`src/rtl/fm_arb_pkg.sv`:
```
// Shared constants for the FM bus arbiter: FSM encoding, port ids,
// parameter defaults and a counter-width helper.
package fm_arb_pkg;

   localparam logic [1:0] ST_IDLE  = 2'd0;
   localparam logic [1:0] ST_HOLD  = 2'd1;
   localparam logic [1:0] ST_ISSUE = 2'd2;
   localparam logic [1:0] ST_DONE  = 2'd3;

   localparam logic PORT_A = 1'b0;
   localparam logic PORT_B = 1'b1;

   localparam int BUSY_DATA_DEF = 32;
   localparam int BUSY_ADDR_DEF = 2;
   localparam int TMO_CYC_DEF   = 255;
   localparam int LOCK_TMO_DEF  = 64;

   // Bits needed to hold values 0..max_val.
   function automatic int cnt_width(input int max_val);
      return (max_val < 2) ? 1 : $clog2(max_val + 1);
   endfunction

endpackage

```
`src/rtl/fm_busy_timer.sv`:
```
// Write hold-off counter: loads on request, counts down on each clock-enable
// tick, saturates at zero. A load wins over a same-cycle decrement.
module fm_busy_timer #(
   parameter int WIDTH = 6
) (
   input  logic             clk_i,
   input  logic             rst_i,
   input  logic             cke_i,
   input  logic             load_i,
   input  logic [WIDTH-1:0] load_val_i,
   output logic             busy_o
);

   logic [WIDTH-1:0] cnt_q;
   logic [WIDTH-1:0] cnt_d;

   // NOTE: every combinational output gets a default first so no path leaves it unassigned (no latch).
   always_comb begin
      cnt_d = cnt_q;
      if (load_i) begin
         cnt_d = load_val_i;
      end else if (cke_i && (cnt_q != '0)) begin
         cnt_d = cnt_q - 1'b1;
      end
   end

   // NOTE: state registers use non-blocking assignments so every flop samples pre-edge values.
   always_ff @(posedge clk_i) begin
      if (rst_i) begin
         cnt_q <= '0;
      end else begin
         cnt_q <= cnt_d;
      end
   end

   assign busy_o = (cnt_q != '0);

endmodule

```
`src/rtl/fm_bus_arbiter.sv`:
```
// Two-port (68K / Z80) arbiter in front of the FM core: grant, write hold-off,
// single FM access with DTACK timeout, and a per-port address lock.
module fm_bus_arbiter
   import fm_arb_pkg::*;
#(
   parameter int BUSY_DATA = BUSY_DATA_DEF,
   parameter int BUSY_ADDR = BUSY_ADDR_DEF,
   parameter int TMO_CYC   = TMO_CYC_DEF,
   parameter int LOCK_TMO  = LOCK_TMO_DEF
) (
   input  logic       MCLK,
   input  logic       RST,
   input  logic       CKE,
   input  logic       A_REQ,
   input  logic [1:0] A_ADDR,
   input  logic       A_RNW,
   input  logic [7:0] A_WDATA,
   output logic       A_ACK,
   output logic [7:0] A_RDATA,
   input  logic       B_REQ,
   input  logic [1:0] B_ADDR,
   input  logic       B_RNW,
   input  logic [7:0] B_WDATA,
   output logic       B_ACK,
   output logic [7:0] B_RDATA,
   output logic       FM_SEL,
   output logic [1:0] FM_ADDR,
   output logic       FM_RNW,
   output logic [7:0] FM_WDATA,
   input  logic [7:0] FM_RDATA,
   input  logic       FM_DTACK_N,
   output logic       BUSY,
   output logic       ERR
);

   localparam int BW = cnt_width((BUSY_DATA > BUSY_ADDR) ? BUSY_DATA : BUSY_ADDR);
   localparam int TW = cnt_width(TMO_CYC);
   localparam int LW = cnt_width(LOCK_TMO);

   logic [1:0]    state_q, state_d;
   logic          gnt_q, gnt_d;
   logic          last_q, last_d;
   logic [1:0]    addr_q, addr_d;
   logic          rnw_q, rnw_d;
   logic [7:0]    wdata_q, wdata_d;
   logic [TW-1:0] tmo_q, tmo_d;
   logic          tout_q, tout_d;
   logic          err_q, err_d;
   logic [7:0]    rdata_a_q, rdata_a_d;
   logic [7:0]    rdata_b_q, rdata_b_d;
   logic          lock_vld_q, lock_vld_d;
   logic          lock_own_q, lock_own_d;
   logic [LW-1:0] lock_tmr_q, lock_tmr_d;

   logic          busy;
   logic          busy_load;
   logic [BW-1:0] busy_val;
   logic          elig_a, elig_b, any_elig, pick;
   logic [1:0]    pick_addr;
   logic          pick_rnw;
   logic [7:0]    pick_wdata;
   logic [7:0]    cap;
   logic          owner_req;

   // A timed-out write never reached the core, so it does not start a hold-off.
   assign busy_load = (state_q == ST_DONE) && !rnw_q && !tout_q;
   assign busy_val  = addr_q[0] ? BW'(BUSY_DATA) : BW'(BUSY_ADDR);

   fm_busy_timer #(
      .WIDTH (BW)
   ) u_busy_timer (
      .clk_i      (MCLK),
      .rst_i      (RST),
      .cke_i      (CKE),
      .load_i     (busy_load),
      .load_val_i (busy_val),
      .busy_o     (busy)
   );

   // While a lock is held only its owner may be granted; otherwise alternate.
   always_comb begin
      elig_a   = A_REQ && (!lock_vld_q || (lock_own_q == PORT_A));
      elig_b   = B_REQ && (!lock_vld_q || (lock_own_q == PORT_B));
      any_elig = elig_a || elig_b;
      if (elig_a && elig_b) begin
         pick = (last_q == PORT_A) ? PORT_B : PORT_A;
      end else begin
         pick = elig_b ? PORT_B : PORT_A;
      end
      pick_addr  = (pick == PORT_B) ? B_ADDR  : A_ADDR;
      pick_rnw   = (pick == PORT_B) ? B_RNW   : A_RNW;
      pick_wdata = (pick == PORT_B) ? B_WDATA : A_WDATA;
   end

   always_comb begin
      state_d   = state_q;
      gnt_d     = gnt_q;
      last_d    = last_q;
      addr_d    = addr_q;
      rnw_d     = rnw_q;
      wdata_d   = wdata_q;
      tmo_d     = tmo_q;
      tout_d    = tout_q;
      err_d     = err_q;
      rdata_a_d = rdata_a_q;
      rdata_b_d = rdata_b_q;
      cap       = FM_RDATA;
      cap[7]    = busy;

      case (state_q)
         ST_IDLE: begin
            if (any_elig) begin
               gnt_d   = pick;
               last_d  = pick;
               addr_d  = pick_addr;
               rnw_d   = pick_rnw;
               wdata_d = pick_wdata;
               tmo_d   = '0;
               tout_d  = 1'b0;
               state_d = (!pick_rnw && busy) ? ST_HOLD : ST_ISSUE;
            end
         end
         ST_HOLD: begin
            if (!busy) begin
               state_d = ST_ISSUE;
            end
         end
         ST_ISSUE: begin
            if (!FM_DTACK_N) begin
               state_d = ST_DONE;
            end else if (tmo_q == TW'(TMO_CYC - 1)) begin
               state_d = ST_DONE;
               cap     = 8'hFF;
               tout_d  = 1'b1;
               err_d   = 1'b1;
            end else begin
               tmo_d = tmo_q + 1'b1;
            end
            if (state_d == ST_DONE) begin
               if (gnt_q == PORT_A) rdata_a_d = cap;
               else                 rdata_b_d = cap;
            end
         end
         ST_DONE: begin
            state_d = ST_IDLE;
         end
      endcase
   end

   // An address-port write (re)takes the lock, which covers the bank-switch
   // case: the old lock ends and the writer becomes owner again.
   always_comb begin
      lock_vld_d = lock_vld_q;
      lock_own_d = lock_own_q;
      lock_tmr_d = lock_tmr_q;
      owner_req  = (lock_own_q == PORT_B) ? B_REQ : A_REQ;

      if ((state_q == ST_DONE) && !rnw_q) begin
         if (!addr_q[0]) begin
            lock_vld_d = 1'b1;
            lock_own_d = gnt_q;
            lock_tmr_d = LW'(LOCK_TMO);
         end else if (lock_vld_q && (lock_own_q == gnt_q)) begin
            lock_vld_d = 1'b0;
            lock_tmr_d = '0;
         end
      end else if (lock_vld_q) begin
         if (owner_req) begin
            lock_tmr_d = LW'(LOCK_TMO);
         end else if (CKE) begin
            if (lock_tmr_q <= LW'(1)) begin
               lock_vld_d = 1'b0;
               lock_tmr_d = '0;
            end else begin
               lock_tmr_d = lock_tmr_q - 1'b1;
            end
         end
      end
   end

   always_ff @(posedge MCLK) begin
      if (RST) begin
         state_q    <= ST_IDLE;
         gnt_q      <= PORT_A;
         last_q     <= PORT_B;
         addr_q     <= 2'd0;
         rnw_q      <= 1'b1;
         wdata_q    <= 8'd0;
         tmo_q      <= '0;
         tout_q     <= 1'b0;
         err_q      <= 1'b0;
         rdata_a_q  <= 8'd0;
         rdata_b_q  <= 8'd0;
         lock_vld_q <= 1'b0;
         lock_own_q <= PORT_A;
         lock_tmr_q <= '0;
      end else begin
         state_q    <= state_d;
         gnt_q      <= gnt_d;
         last_q     <= last_d;
         addr_q     <= addr_d;
         rnw_q      <= rnw_d;
         wdata_q    <= wdata_d;
         tmo_q      <= tmo_d;
         tout_q     <= tout_d;
         err_q      <= err_d;
         rdata_a_q  <= rdata_a_d;
         rdata_b_q  <= rdata_b_d;
         lock_vld_q <= lock_vld_d;
         lock_own_q <= lock_own_d;
         lock_tmr_q <= lock_tmr_d;
      end
   end

   assign FM_SEL   = (state_q == ST_ISSUE);
   assign FM_ADDR  = addr_q;
   assign FM_RNW   = rnw_q;
   assign FM_WDATA = wdata_q;
   assign A_ACK    = (state_q == ST_DONE) && (gnt_q == PORT_A);
   assign B_ACK    = (state_q == ST_DONE) && (gnt_q == PORT_B);
   assign A_RDATA  = rdata_a_q;
   assign B_RDATA  = rdata_b_q;
   assign BUSY     = busy;
   assign ERR      = err_q;

endmodule

```
`config.mk`:
```
export PLATFORM = asap7
export DESIGN_NAME = fm_bus_arbiter
export DESIGN_NICKNAME = d
export VERILOG_FILES = /design/src/rtl/fm_arb_pkg.sv /design/src/rtl/fm_busy_timer.sv /design/src/rtl/fm_bus_arbiter.sv
export SDC_FILE = /design/constraint.sdc
export NUM_CORES = 1
export LEC_CHECK = 0
export BUFFER_PORTS_ARGS = -buffer_cell BUFx4_ASAP7_75t_R
export CORE_MARGIN = 1.2
export CORE_UTILIZATION = 50
export CORNER = WC
export CTS_CLUSTER_SIZE = 14
export DETAILED_ROUTE_END_ITERATION = 8
export HOLD_SLACK_MARGIN = 12.0
export PLACE_DENSITY = 0.84
export SYNTH_ARGS = -nofsm -noshare
export SYNTH_HDL_FRONTEND = slang
export SYNTH_SLANG_ARGS = --single-unit
```
`constraint.sdc`:
```
# times in ps, capacitances in fF
create_clock -name MCLK -period 1105 [get_ports MCLK]
set_clock_uncertainty 15 [all_clocks]
set_input_delay 165.75 -clock MCLK [delete_from_list [all_inputs] [get_ports MCLK]]
set_output_delay 165.75 -clock MCLK [all_outputs]
set_load 0.5 [all_outputs]
```
==> impl.org, run 1 <==
** Global routing
- Maximum number of pins on one net before global-route repair :: 26
- The via count of the first global-routing pass came to 2928.
- Overall global routing resource usage :: 0.07291
- The first global-routing pass estimated 1326 um of wire.
- Total grt overflow :: 0

** Floorplan
- Height of the die :: 11.73 um
- For this configuration, the core starts out at a cell density of 0.5106.
- The core region is 85.26 um^2.
- Overall die width :: 11.73 um
- In this run the core area contains 34 standard-cell rows.
- I/O pin total :: 68
- The die covers 137.6 um^2.

** Hold path
- Counting instances, the worst hold path has a depth of 1.
- The path with the worst hold slack has its endpoint at A_RDATA[5].
- In this run the worst hold path is classified as flip-flop to flip-flop.
- The worst hold path begins at A_RDATA[5].

** Detailed routing
- Summing over every cut layer, the via total after detailed routing is 3081.
- Post-DR wirelength/cell :: 1.732 um
- After the first detailed-routing iteration, the DRC count stood at 52.
- After detailed routing, the M3 layer carries 372 um of wire.
- Remaining routing DRC violations :: 0
- For this block, wires on M2 add up to 308 um.
- The final layout contains routed wiring with a total length of 800 um.
- Remaining number of nets flagged by the antenna check after routing :: 0
- Summed over all nets, wire length on M4 after detailed routing comes to 88 um.
- TritonRoute pass-1 iters :: 3
- DR vias/cell :: 6.669

** Placed design
- Detailed Place HPWL :: 611.8 um
- Port buffering added 66 buffers.
- Counting tap cells, the placed design contains a total of 454 instances.
- Placer Congestion :: 0.5270

** Finish
- Counting the fill cells in the layout gives 462.
- For this run, the number of standard cells in the final layout without fillers is 462.
- Leaving out fill and tap cells, the most frequent cell in the layout is BUFx4_ASAP7_75t_R.
- Final layout net count :: 429
- Post-synthesis to final-layout area growth :: 16.74%
- Of the cells placed in the final design, the portion with a size suffix greater than 1 is 0.3223.
- Antenna Diode Count :: 0
- Leaving out fill and tap cells, the most frequent cells in the layout are BUFx4_ASAP7_75t_R (66), DFFHQNx1_ASAP7_75t_R (56), INVx1_ASAP7_75t_R (46), AO21x1_ASAP7_75t_R (32), AND3x1_ASAP7_75t_R (26).

** Power and ir drop
- Switching power :: 0.05747 mW
- The share of total power dissipated in sequential elements is 0.430.
- IR analysis of the VDD net gives a maximum drop of 1.044 mV.
- Of the total power, the share spent switching nets is 0.3395.
- Internal Power :: 0.1112 mW
- Clock share of power :: 0.139
- P_leak :: 662.4 nW
- The share of total power dissipated in combinational logic is 0.431.
- Power spread over the standard cell area amounts to 3331 nW/um^2.
- Overall power after layout :: 0.1693 mW

** Worst setup path
- Worst Path Required :: 924 ps
- Worst setup EP type :: primary output
- Internal reg-to-reg setup slack :: 616 ps
- The worst setup path is launched from a flip-flop.
- At the worst endpoint, the arrival time is 396 ps.
- Category of the critical setup timing path :: flip-flop to primary output
- Source of the worst register-to-register timing path :: state_q[0]
- In this run the worst path has a maximum fanout of 8.
- Endpoint of the worst-slack reg-to-reg timing path :: lock_tmr_q[0]
- Measured in cells, the most critical reg-to-reg path has a length of 5.

** STA
- The tightest hold path in the finished design has a slack of 60.75 ps.
- Setup total negative slack on the finished layout was measured at 0 ps.
- Dividing the final minimum period by the clock period gives 0.5215.
- Transition at the pin with the smallest max-transition slack :: 198.2 ps
- Final number of hold-violating endpoints :: 0
- Headroom to the max-slew limit came out at 0.3807.
- Setup violations remaining at the end of the flow were counted as 0.
- Final count of pins violating max slew :: 0
- The worst path needs 576.2 ps of the cycle, external delays included.
- Top achievable clock speed :: 1.735 GHz
- Setup repair after global routing left no endpoint under its margin.

** Synth
- Mean post-synth cell area :: 0.1244 um^2
- Synthesis Warnings :: 1
- Of the post-synthesis cell area, the dominant cell type holds 0.3751.
- The most used flip-flop cell after synthesis is DFFHQNx1_ASAP7_75t_R.
- The number of nets in the synthesized netlist is 386.
- Synth Register Bits :: 56
- Yosys attributes the largest share of cell area to DFFHQNx1_ASAP7_75t_R (38%), AO21x1_ASAP7_75t_R (6.4%), AOI21x1_ASAP7_75t_R (6.4%).
- After synthesis, the share of flip-flops with an asynchronous set or reset is 0.
- The cell area that synthesis handed to floorplanning was 43.54 um^2.
- Sequential cell area fraction in the yosys report :: 0.3751
- Number of instances in the synthesized netlist :: 350
- The synthesized design spends more area on one cell type than any other, namely DFFHQNx1_ASAP7_75t_R.
- Post-synth cell types :: 31

** Clock network
- Hold buffers post-CTS :: 0
- After clock tree synthesis, the clock-pin slew on the worst setup and hold paths is 84 ps.
- The number of gates resized after CTS was 0.
- CTS built an H-tree with a depth of 2.
- Clock tree synthesis inserted a total of 5 buffers.
- Deepest clock path buffer count :: 2
- TritonCTS built the clock tree.
- Post-CTS Setup Bufs :: 0
- The clock reaches the later pin of the worst-skew pair after 93 ps.
- The clock drives 56 sinks.
- CTS Root Cell :: BUFx2_ASAP7_75t_R

** Run status
- Status :: complete, no violations

** Run
- Number of maximum-capacitance violations :: 0
## worst max-delay path, cell delays in order (launching register included)
cell	delay, ps
DFFHQNx1_ASAP7_75t_R	117
AND5x1_ASAP7_75t_R	74
NAND2x1_ASAP7_75t_R	50
BUFx4_ASAP7_75t_R	62
## worst max-delay path by stage
stage / from / to / cells past startpoint
final: u_busy_timer.cnt_q[0] / BUSY / 3
after global routing: u_busy_timer.cnt_q[4] / BUSY / 3
after CTS: u_busy_timer.cnt_q[0] / BUSY / 3
after detailed placement: A_REQ / gnt_q / 6
after global placement: A_REQ / gnt_q / 6
after floorplan: A_REQ / lock_tmr_q[0] / 5
## metrics by stage
step	setup slack, ps	util	cell area (um^2)
final	528.8	0.5961	50.83
after global routing	512.3	0.5961	50.83
after CTS	529.1	0.5961	50.83
after detailed placement	538.6	0.5869	50.04
after global placement	541.2	0.5869	50.04
after floorplan	653.9	-	43.54
## per-layer routing
layer / part of all wire / global-route usage
M7: 0 / 0
M6: 0 / 0
M5: 0.038 / 0.02056
M4: 0.11 / 0.03686
M3: 0.47 / 0.1419
M2: 0.39 / 0.1567
## power groups by stage
stage                     clock network, mW  logic (mW)  registers (mW)
after floorplan                           0      0.0598          0.0724
after global placement                    0      0.0725          0.0747
after detailed placement                  0      0.0732          0.0749
after CTS                            0.0237      0.0736          0.0728
after global routing                 0.0252      0.0772          0.0737
final                                0.0236      0.0730          0.0727
## cell families (layout without fill, tap and decap cells)
family | Yosys count | after routing | synth area share
compound gates | 117 | 117 | 0.3078
xor+xnor | 5 | 5 | 0.01842
buf+inv | 79 | 123 | 0.1015
flops | 56 | 56 | 0.3751
simple gates | 93 | 93 | 0.1973
## state kept, by name, indices dropped and copies added, names as in the netlist, 2 cells and up
| signal | flops |
|---|---|
| A_RDATA | 8 |
| B_RDATA | 8 |
| FM_WDATA | 8 |
| tmo_q | 8 |
| lock_tmr_q | 7 |
| u_busy_timer.cnt_q | 6 |
| FM_ADDR | 2 |
| state_q | 2 |
## area by class of cell
class                           count  area [um^2]  share of cell area
Timing Repair Buffer               67        6.809              0.1340
Tap cell                           68        1.983             0.03901
Clock buffer                        6       0.5686             0.01119
Inverter                           48        2.129             0.04188
Multi-Input combinational cell    215        22.79              0.4484
Clock inverter                      2       0.2187            0.004303
Sequential cell                    56        16.33              0.3213
## cell usage after synthesis, types with 9 or more instances
cell type             number
OA211x2_ASAP7_75t_R       16
INVx1_ASAP7_75t_R         47
BUFx2_ASAP7_75t_R         28
AND3x1_ASAP7_75t_R        26
NAND2x1_ASAP7_75t_R       16
DFFHQNx1_ASAP7_75t_R      56
OR3x1_ASAP7_75t_R          9
NOR2x1_ASAP7_75t_R         9
OA21x2_ASAP7_75t_R         9
AO21x1_ASAP7_75t_R        32
AOI21x1_ASAP7_75t_R       24
OAI21x1_ASAP7_75t_R       17
AND2x2_ASAP7_75t_R        11
No activity file was read; power rests on OpenSTA's default activity.
==> run 2, diff against run 1 <==
==> constraint.sdc (replaced) <==
# times in ps, capacitances in fF
create_clock -name MCLK -period 555 [get_ports MCLK]
set_clock_uncertainty 15 [all_clocks]
set_input_delay 83.25 -clock MCLK [delete_from_list [all_inputs] [get_ports MCLK]]
set_output_delay 83.25 -clock MCLK [all_outputs]
set_load 0.5 [all_outputs]
==> run 2 against run 1 <==
  * Global-route usage fell by 0.080 points
  * Via count grew 3.0%
  * Largest cell class unchanged
  * Non-clock buffer count increased by 13
  * Register-to-register slack worse by 550 ps
  * Critical endpoint unchanged
  * Wire length is 0.88% higher
  * Critical path depth did not move
==> impl.org, run 2 (synthesis results as in run 1) <==
** Power and ir drop
- Switching power :: 0.1170 mW (+100%)
- IR Drop Worst-Case VDD :: 2.000 mV (+92%)
- Combinational share of power :: 0.444 (+0.013)
- The share of total power in the clock network is 0.130 (-0.009).
- The internal power contribution was 0.2193 mW (+97%).
- P_leak :: 673.0 nW (+1.6%)
- The power consumption was 0.3369 mW (+99%).
- Power Density :: 6492 nW/um^2 (+95%)
- Switching Share :: 0.3472 (+0.007702)
- The register share of total power is 0.426 (-0.004).

** Run status
- The flow ran to the end, and the final reports show no timing, DRC or antenna violations.

** Worst setup path
- The setup path with the least slack is of type flip-flop to primary output.
- The internal reg-to-reg setup slack is 67 ps (-550 ps).
- The top fanout value on the critical path came to 8 (unchanged).
- STA classifies the critical path endpoint as a primary output.
- In this run the critical register-to-register path is launched from state_q[0].
- Data arrival, critical path :: 395 ps (about the same)
- Worst Path Required :: 457 ps (-468 ps)
- Worst setup SP type :: flip-flop
- Start point of the critical path :: u_busy_timer.cnt_q[4]

** STA
- Post-route worst setup slack :: 61.62 ps (-467.1 ps)
- Unrepaired setup endpoints after global routing :: false
- Based on the critical path, the design can be clocked at up to 2.027 GHz.
- The post-route worst hold slack came to 14.40 ps (-46.35 ps).
- Final number of hold-violating endpoints :: 0 (unchanged)
- Number of setup violations in the final report :: 0 (unchanged)
- The post-route setup TNS came to 0 ps (unchanged).
- Fraction of the cycle the final worst path needs :: 0.8890
- The clock period could shrink to 493.4 ps.
- Transition at the pin with the smallest max-transition slack :: 176.9 ps (-21.28 ps)
- The headroom to the max-slew limit is 0.4473 (+0.06651).
- Final count of pins violating max slew :: 0 (unchanged)

** Finish
- Share of final-layout standard cells stronger than drive strength 1 :: 0.3440 (+0.02165)
- Final non-filler cell area :: 51.89 um^2 (+2.1%)
- Non-filler instance count after layout :: 475 (+2.8%)
- From synthesis to final layout, the design area changed by 19.19%.
- Commonest non-fill, non-tap cells in the layout :: BUFx4_ASAP7_75t_R (66), DFFHQNx1_ASAP7_75t_R (56), INVx1_ASAP7_75t_R (46), AO21x1_ASAP7_75t_R (32), AND3x1_ASAP7_75t_R (26)
- The final net count was 442 (+3.0%).
- Util after Layout :: 0.6086 (+0.01248)
- The number of antenna diodes came to 0 (unchanged).
- Leaving out fill and tap cells, the most frequent cell in the layout is BUFx4_ASAP7_75t_R.

** Global routing
- The maximum number of pins on one net before global-route repair came to 20 (-23%).
- Overall global routing resource usage :: 0.07211 (-0.0007982)
- The global route total overflow is 0 (unchanged).
- The via count of the first global-routing pass came to 3060 (+4.5%).
- The wire length of the first global-routing pass was 1324 um (-0.15%).

** Floorplan
- Overall die width :: 11.73 um (unchanged)
- Total die area :: 137.6 um^2 (unchanged)
- FP Rows :: 34 (unchanged)
- Effective utilization at floorplan :: 0.5106 (unchanged)
- The number of ports placed on the die boundary was 68 (unchanged).
- The vertical die dimension is 11.73 um (unchanged).
- The area inside the core boundary came to 85.26 um^2 (unchanged).

** Clock network
- The CTS buffer count was 5 (unchanged).
- The register clock-pin slew on the reported worst setup and hold paths came to 90 ps (+5 ps).
- TritonCTS built the clock tree.
- Depth of the CTS H-tree :: 2 (unchanged)
- The buffer count from post-CTS setup fixing is 0 (unchanged).
- The count of clock tree sinks came to 56 (unchanged).
- Post_cts resized :: 0 (unchanged)
- The worst-skew pair later-pin latency is 93 ps (about the same).
- The count of hold-fix buffers inserted at cts was 8 (+8).
- CTS Root Cell :: BUFx2_ASAP7_75t_R
- The maximum buffer depth of the clock tree was 2 (unchanged).

** Detailed routing
- The number of iterations in the first detailed-routing pass came to 3 (unchanged).
- Remaining routing DRC violations :: 0 (unchanged)
- Via total after detailed routing :: 3174 (+3.0%)
- The via-per-instance ratio is 6.682 (+0.20%).
- The remaining number of nets flagged by the antenna check after routing is 0 (unchanged).
- The post-detailed-routing wire length was 807 um (+0.88%).
- Post-DR wirelength/cell :: 1.699 um (-1.9%)
- Violation count after the first detailed-routing iteration :: 55 (+5.8%)

** Placed design
- Cells after DPL :: 459 (+1.1%)
- I/O Buffers :: 66 (unchanged)
- The final RePlAce weighted congestion is 0.5267 (about the same).
- Detailed Place HPWL :: 620.2 um (+1.4%)
- Pre-CTS worst setup slack :: 87.79 ps (-450.8 ps)
- The post-placement cell area is 50.42 um^2 (+0.76%).

** Hold path
- The startpoint identified for the worst hold timing path is A_RNW.
- In this run the worst hold path is classified as input pin to flip-flop.

** Run
- Number of maximum-capacitance violations :: 0 (unchanged)
run 2: worst max-delay path, stage by stage (launching register included):
cell	delay [ps]
DFFHQNx1_ASAP7_75t_R	115
AND5x1_ASAP7_75t_R	75
NAND2x1_ASAP7_75t_R	49
BUFx4_ASAP7_75t_R	62
run 2: final timing paths:
kind | endpoint | depth (start not counted)
worst max register to register | lock_tmr_q[0] | 5
worst min register to register | A_RDATA[3] | 1
worst min-delay path | FM_RNW | 3
worst max-delay path | BUSY | 3
run 2: power by group through the flow:
| stage | combinational (mW) | sequential, mW | clock [mW] |
|---|---|---|---|
| after floorplan | 0.119 | 0.144 | 0 |
| after global placement | 0.148 | 0.147 | 0 |
| after detailed placement | 0.149 | 0.148 | 0 |
| after CTS | 0.150 | 0.144 | 0.0442 |
| after global routing | 0.158 | 0.145 | 0.0466 |
| final | 0.149 | 0.144 | 0.0438 |
run 2: final cells by class:
type,count,area [um^2]
inverter,48,2.129
timing repair buffer,80,7.771
tap,68,1.983
clock buffer,5,0.3645
clock inverter,3,0.5249
fill,476,33.37
multi-input combinational,215,22.79
sequential,56,16.33
run 2: routing by layer:
layer	share of wire	track usage	up-vias	wire [um]
M7	0	0	-	0
M6	0	0	0	0
M5	0.036	0.02056	0	29
M4	0.10	0.03540	31	82
M3	0.49	0.1460	142	393
M2	0.37	0.1493	1690	300
M1	-	-	1311	-
==> run 3, diff against run 2 <==
--- a/config.mk
+++ b/config.mk
@@ -12,7 +12,7 @@
 export CTS_CLUSTER_SIZE = 14
 export DETAILED_ROUTE_END_ITERATION = 8
 export HOLD_SLACK_MARGIN = 12.0
-export PLACE_DENSITY = 0.84
+export PLACE_DENSITY = 0.86
 export SYNTH_ARGS = -nofsm -noshare
 export SYNTH_HDL_FRONTEND = slang
 export SYNTH_SLANG_ARGS = --single-unit
==> constraint.sdc (replaced) <==
# times in ps, capacitances in fF
create_clock -name MCLK -period 410 [get_ports MCLK]
set_clock_uncertainty 15 [all_clocks]
set_input_delay 61.5 -clock MCLK [delete_from_list [all_inputs] [get_ports MCLK]]
set_output_delay 61.5 -clock MCLK [all_outputs]
set_load 0.5 [all_outputs]
==> run 3 against run 2 <==
  * The run now ends with negative setup slack unresolved
  * Cell count grew 14%
  * Clock power grew 47%
  * Wire length grew 19%
  * Sequential share of layout area shrank 3.3 points
  * Via count grew 13%
  * First-iteration DRC count grew 45%
  * Non-clock buffer count grew 67
  * Worst hold slack gained 4.9 ps
==> impl.org, run 3 (synthesis results as in run 1) <==
** STA
- The final count of negative-setup-slack endpoints was 10 (+10).
- The post-route worst hold slack is 19.30 ps (+4.903 ps).
- Setup repair after global routing could not meet its margin everywhere.
- The routed design could run at a clock period as short as 424.3 ps.
- The post-route setup TNS is -86.68 ps (-86.68 ps).
- Derived from the worst setup path, the maximum achievable clock frequency is 2.357 GHz.
- Final number of hold-violating endpoints :: 0 (unchanged)
- The final critical-path setup slack was -14.32 ps (-75.94 ps).
- The headroom to the max-slew limit came to 0.4495 (+0.002274).
- Fraction of the cycle the final worst path needs :: 1.035
- The transition time of the tightest slew-check pin came to 176.1 ps (-0.7275 ps).
- Final count of pins violating max slew :: 0 (unchanged)

** Clock network
- TritonCTS Buffers :: 5 (unchanged)
- TritonCTS built the clock tree.
- The number of levels in the clock H-tree came to 2 (unchanged).
- The register clock-pin slew on the reported worst setup and hold paths was 82 ps (-7 ps).
- The count of clock tree sinks was 56 (unchanged).
- Deepest clock path buffer count :: 2 (unchanged)
- The worst-skew pair later-pin latency came to 92 ps (-2 ps).
- CTS placed an instance of BUFx2_ASAP7_75t_R at the clock tree root.

** Run status
- Violations in the final reports :: negative setup slack
- The flow ran to the end, but the final reports show violations.

** Worst setup path
- Worst setup SP type :: flip-flop
- The worst endpoint required time came to 464 ps (+7 ps).
- The top fanout value on the critical path came to 4 (-4).
- Endpoint of the worst-slack reg-to-reg timing path :: tmo_q[4]
- Internal reg-to-reg setup slack :: -14 ps (-81 ps)
- Start point of the critical path :: state_q[1]
- The depth of the worst register-to-register path was 5 (unchanged).
- Data arrival, critical path :: 478 ps (+83 ps)
- STA classifies the critical path endpoint as a flip-flop.
- The critical path is of the flip-flop to flip-flop type.
- The startpoint identified for the worst register-to-register timing path is state_q[1].

** Placed design
- The final RePlAce weighted congestion came to 0.5470 (+3.9%).
- The pre-CTS setup slack was -3.209 ps (-91.00 ps).
- Detailed Place HPWL :: 670.3 um (+8.1%)
- The number of port buffers came to 66 (unchanged).

** Power and ir drop
- Power Density :: 8927 nW/um^2 (+38%)
- The maximum vdd drop is 3.177 mV (+59%).
- P_leak :: 798.4 nW (+19%)

** Global routing
- Global-route wire length before repair :: 1531 um (+16%)
- Total grt overflow :: 0 (unchanged)
- Number of global-route vias before repair :: 3431 (+12%)
- Overall global routing resource usage :: 0.08353 (+0.01142)
- Maximum number of pins on one net before global-route repair :: 22 (+10%)

** Finish
- Total area of multi-input combinational cells :: 23.58 um^2 (+3.5%)
- Final layout net count :: 509 (+15%)
- Compared with the post-synthesis result, the final layout area differs by 33.29%.
- Leading cell type in the layout, fill and taps excluded :: BUFx2_ASAP7_75t_R
- Antenna Diode Count :: 0 (unchanged)
- In the layout the commonest cells are BUFx2_ASAP7_75t_R (68), BUFx4_ASAP7_75t_R (61), DFFHQNx1_ASAP7_75t_R (56), INVx1_ASAP7_75t_R (45), AO21x1_ASAP7_75t_R (32).
- The filler cell count came to 407 (-14%).
- The total area of sequential cells is 16.33 um^2 (unchanged).
- The fraction of final layout cells sized beyond drive strength 1 came to 0.4641 (+0.1202).
- The core utilization of the finished layout was 0.6806 (+0.07199).

** Detailed routing
- The number of iterations in the first detailed-routing pass was 6 (+3).
- Remaining number of nets flagged by the antenna check after routing :: 0 (unchanged)
- Aggregate routed wire length :: 959 um (+19%)
- Post-DR wirelength/cell :: 1.769 um (+4.1%)
- Remaining routing DRC violations :: 0 (unchanged)
- Violation count after the first detailed-routing iteration :: 80 (+45%)
- Via total after detailed routing :: 3585 (+13%)
- The via-per-instance ratio came to 6.614 (-1.0%).

** Floorplan
- Placeable core region :: 85.26 um^2 (unchanged)
- Total die area :: 137.6 um^2 (unchanged)
- I/O pin total :: 68 (unchanged)
- Effective utilization at floorplan :: 0.5106 (unchanged)
- FP Rows :: 34 (unchanged)
- Overall die width :: 11.73 um (unchanged)
- Height of the die :: 11.73 um (unchanged)

** Hold path
- Worst hold path startpoint :: A_RNW
- Worst min-delay path category :: input pin to flip-flop
- Endpoint, Worst Hold :: FM_RNW
- Number of cells traversed by the worst hold path :: 4 (+1)

** Run
- The number of violations of the max-capacitance limit was 0 (unchanged).
-- run 3: changes by cell type in the layout (fill, tap and decap cells not counted), moves of 2 or more --
cell / previous run / this run
BUFx6f_ASAP7_75t_R: 0 / 5
BUFx3_ASAP7_75t_R: 1 / 15
NAND2x1_ASAP7_75t_R: 16 / 8
OR3x1_ASAP7_75t_R: 9 / 7
BUFx4_ASAP7_75t_R: 66 / 61
BUFx2_ASAP7_75t_R: 18 / 68
OR3x2_ASAP7_75t_R: 0 / 2
BUFx4f_ASAP7_75t_R: 0 / 3
NAND2x2_ASAP7_75t_R: 0 / 8
-- run 3: worst max-delay path by stage --
stage	end	slack, ps	cells past startpoint
after floorplan	state_q[0]	-16	6
after global placement	A_RDATA[6]	3	5
after detailed placement	B_RDATA[4]	-3	5
after CTS	FM_SEL	-13	5
after global routing	B_ACK	-29	4
final	tmo_q[4]	-14	5
-- run 3: per-stage QoR --
stage	power [mW]	instance area [um^2]	std cells
finish	0.5180	58.03	542
global route	0.5360	58.03	542
CTS	0.4991	56.25	525
global placement	0.4141	52.40	483
floorplan	0.3562	43.59	350
detailed placement	0.4178	52.40	483
-- run 3: timing repair --
action,CTS,global route
pin swaps,8,30
setup endpoints to repair,34,36
hold buffers,20,2
cloned,0,1
resized for setup,13,20
hold endpoints to repair,25,2
setup buffers,15,14
-- run 3: worst max-delay path, stage by stage, from the launching register on --
cell and delay (ps):
DFFHQNx1_ASAP7_75t_R 121, BUFx3_ASAP7_75t_R 46, OR3x1_ASAP7_75t_R 56, OR5x1_ASAP7_75t_R 78, XOR2x2_ASAP7_75t_R 53, AND3x1_ASAP7_75t_R 35
-- run 3: area by class of cell --
class / instances / share of cell area
Timing Repair Buffer: 147 / 0.2276
Clock inverter: 2 / 0.003769
Sequential cell: 56 / 0.2814
Multi-Input combinational cell: 215 / 0.4063
Inverter: 48 / 0.03693
Clock buffer: 6 / 0.009799
Tap cell: 68 / 0.03417
-- run 3: per-layer routing --
layer	part of all wire	track usage	routed length, um
M2	0.33	0.1624	315
M3	0.53	0.1865	512
M4	0.10	0.03043	100
M5	0.031	0.02328	30
M6	0	0	0
M7	0	0	0
-- run 3: where the power goes --
group          switching (mW)  internal (mW)
clock network          0.0429         0.0212
registers              0.0164          0.174
logic                   0.118          0.144
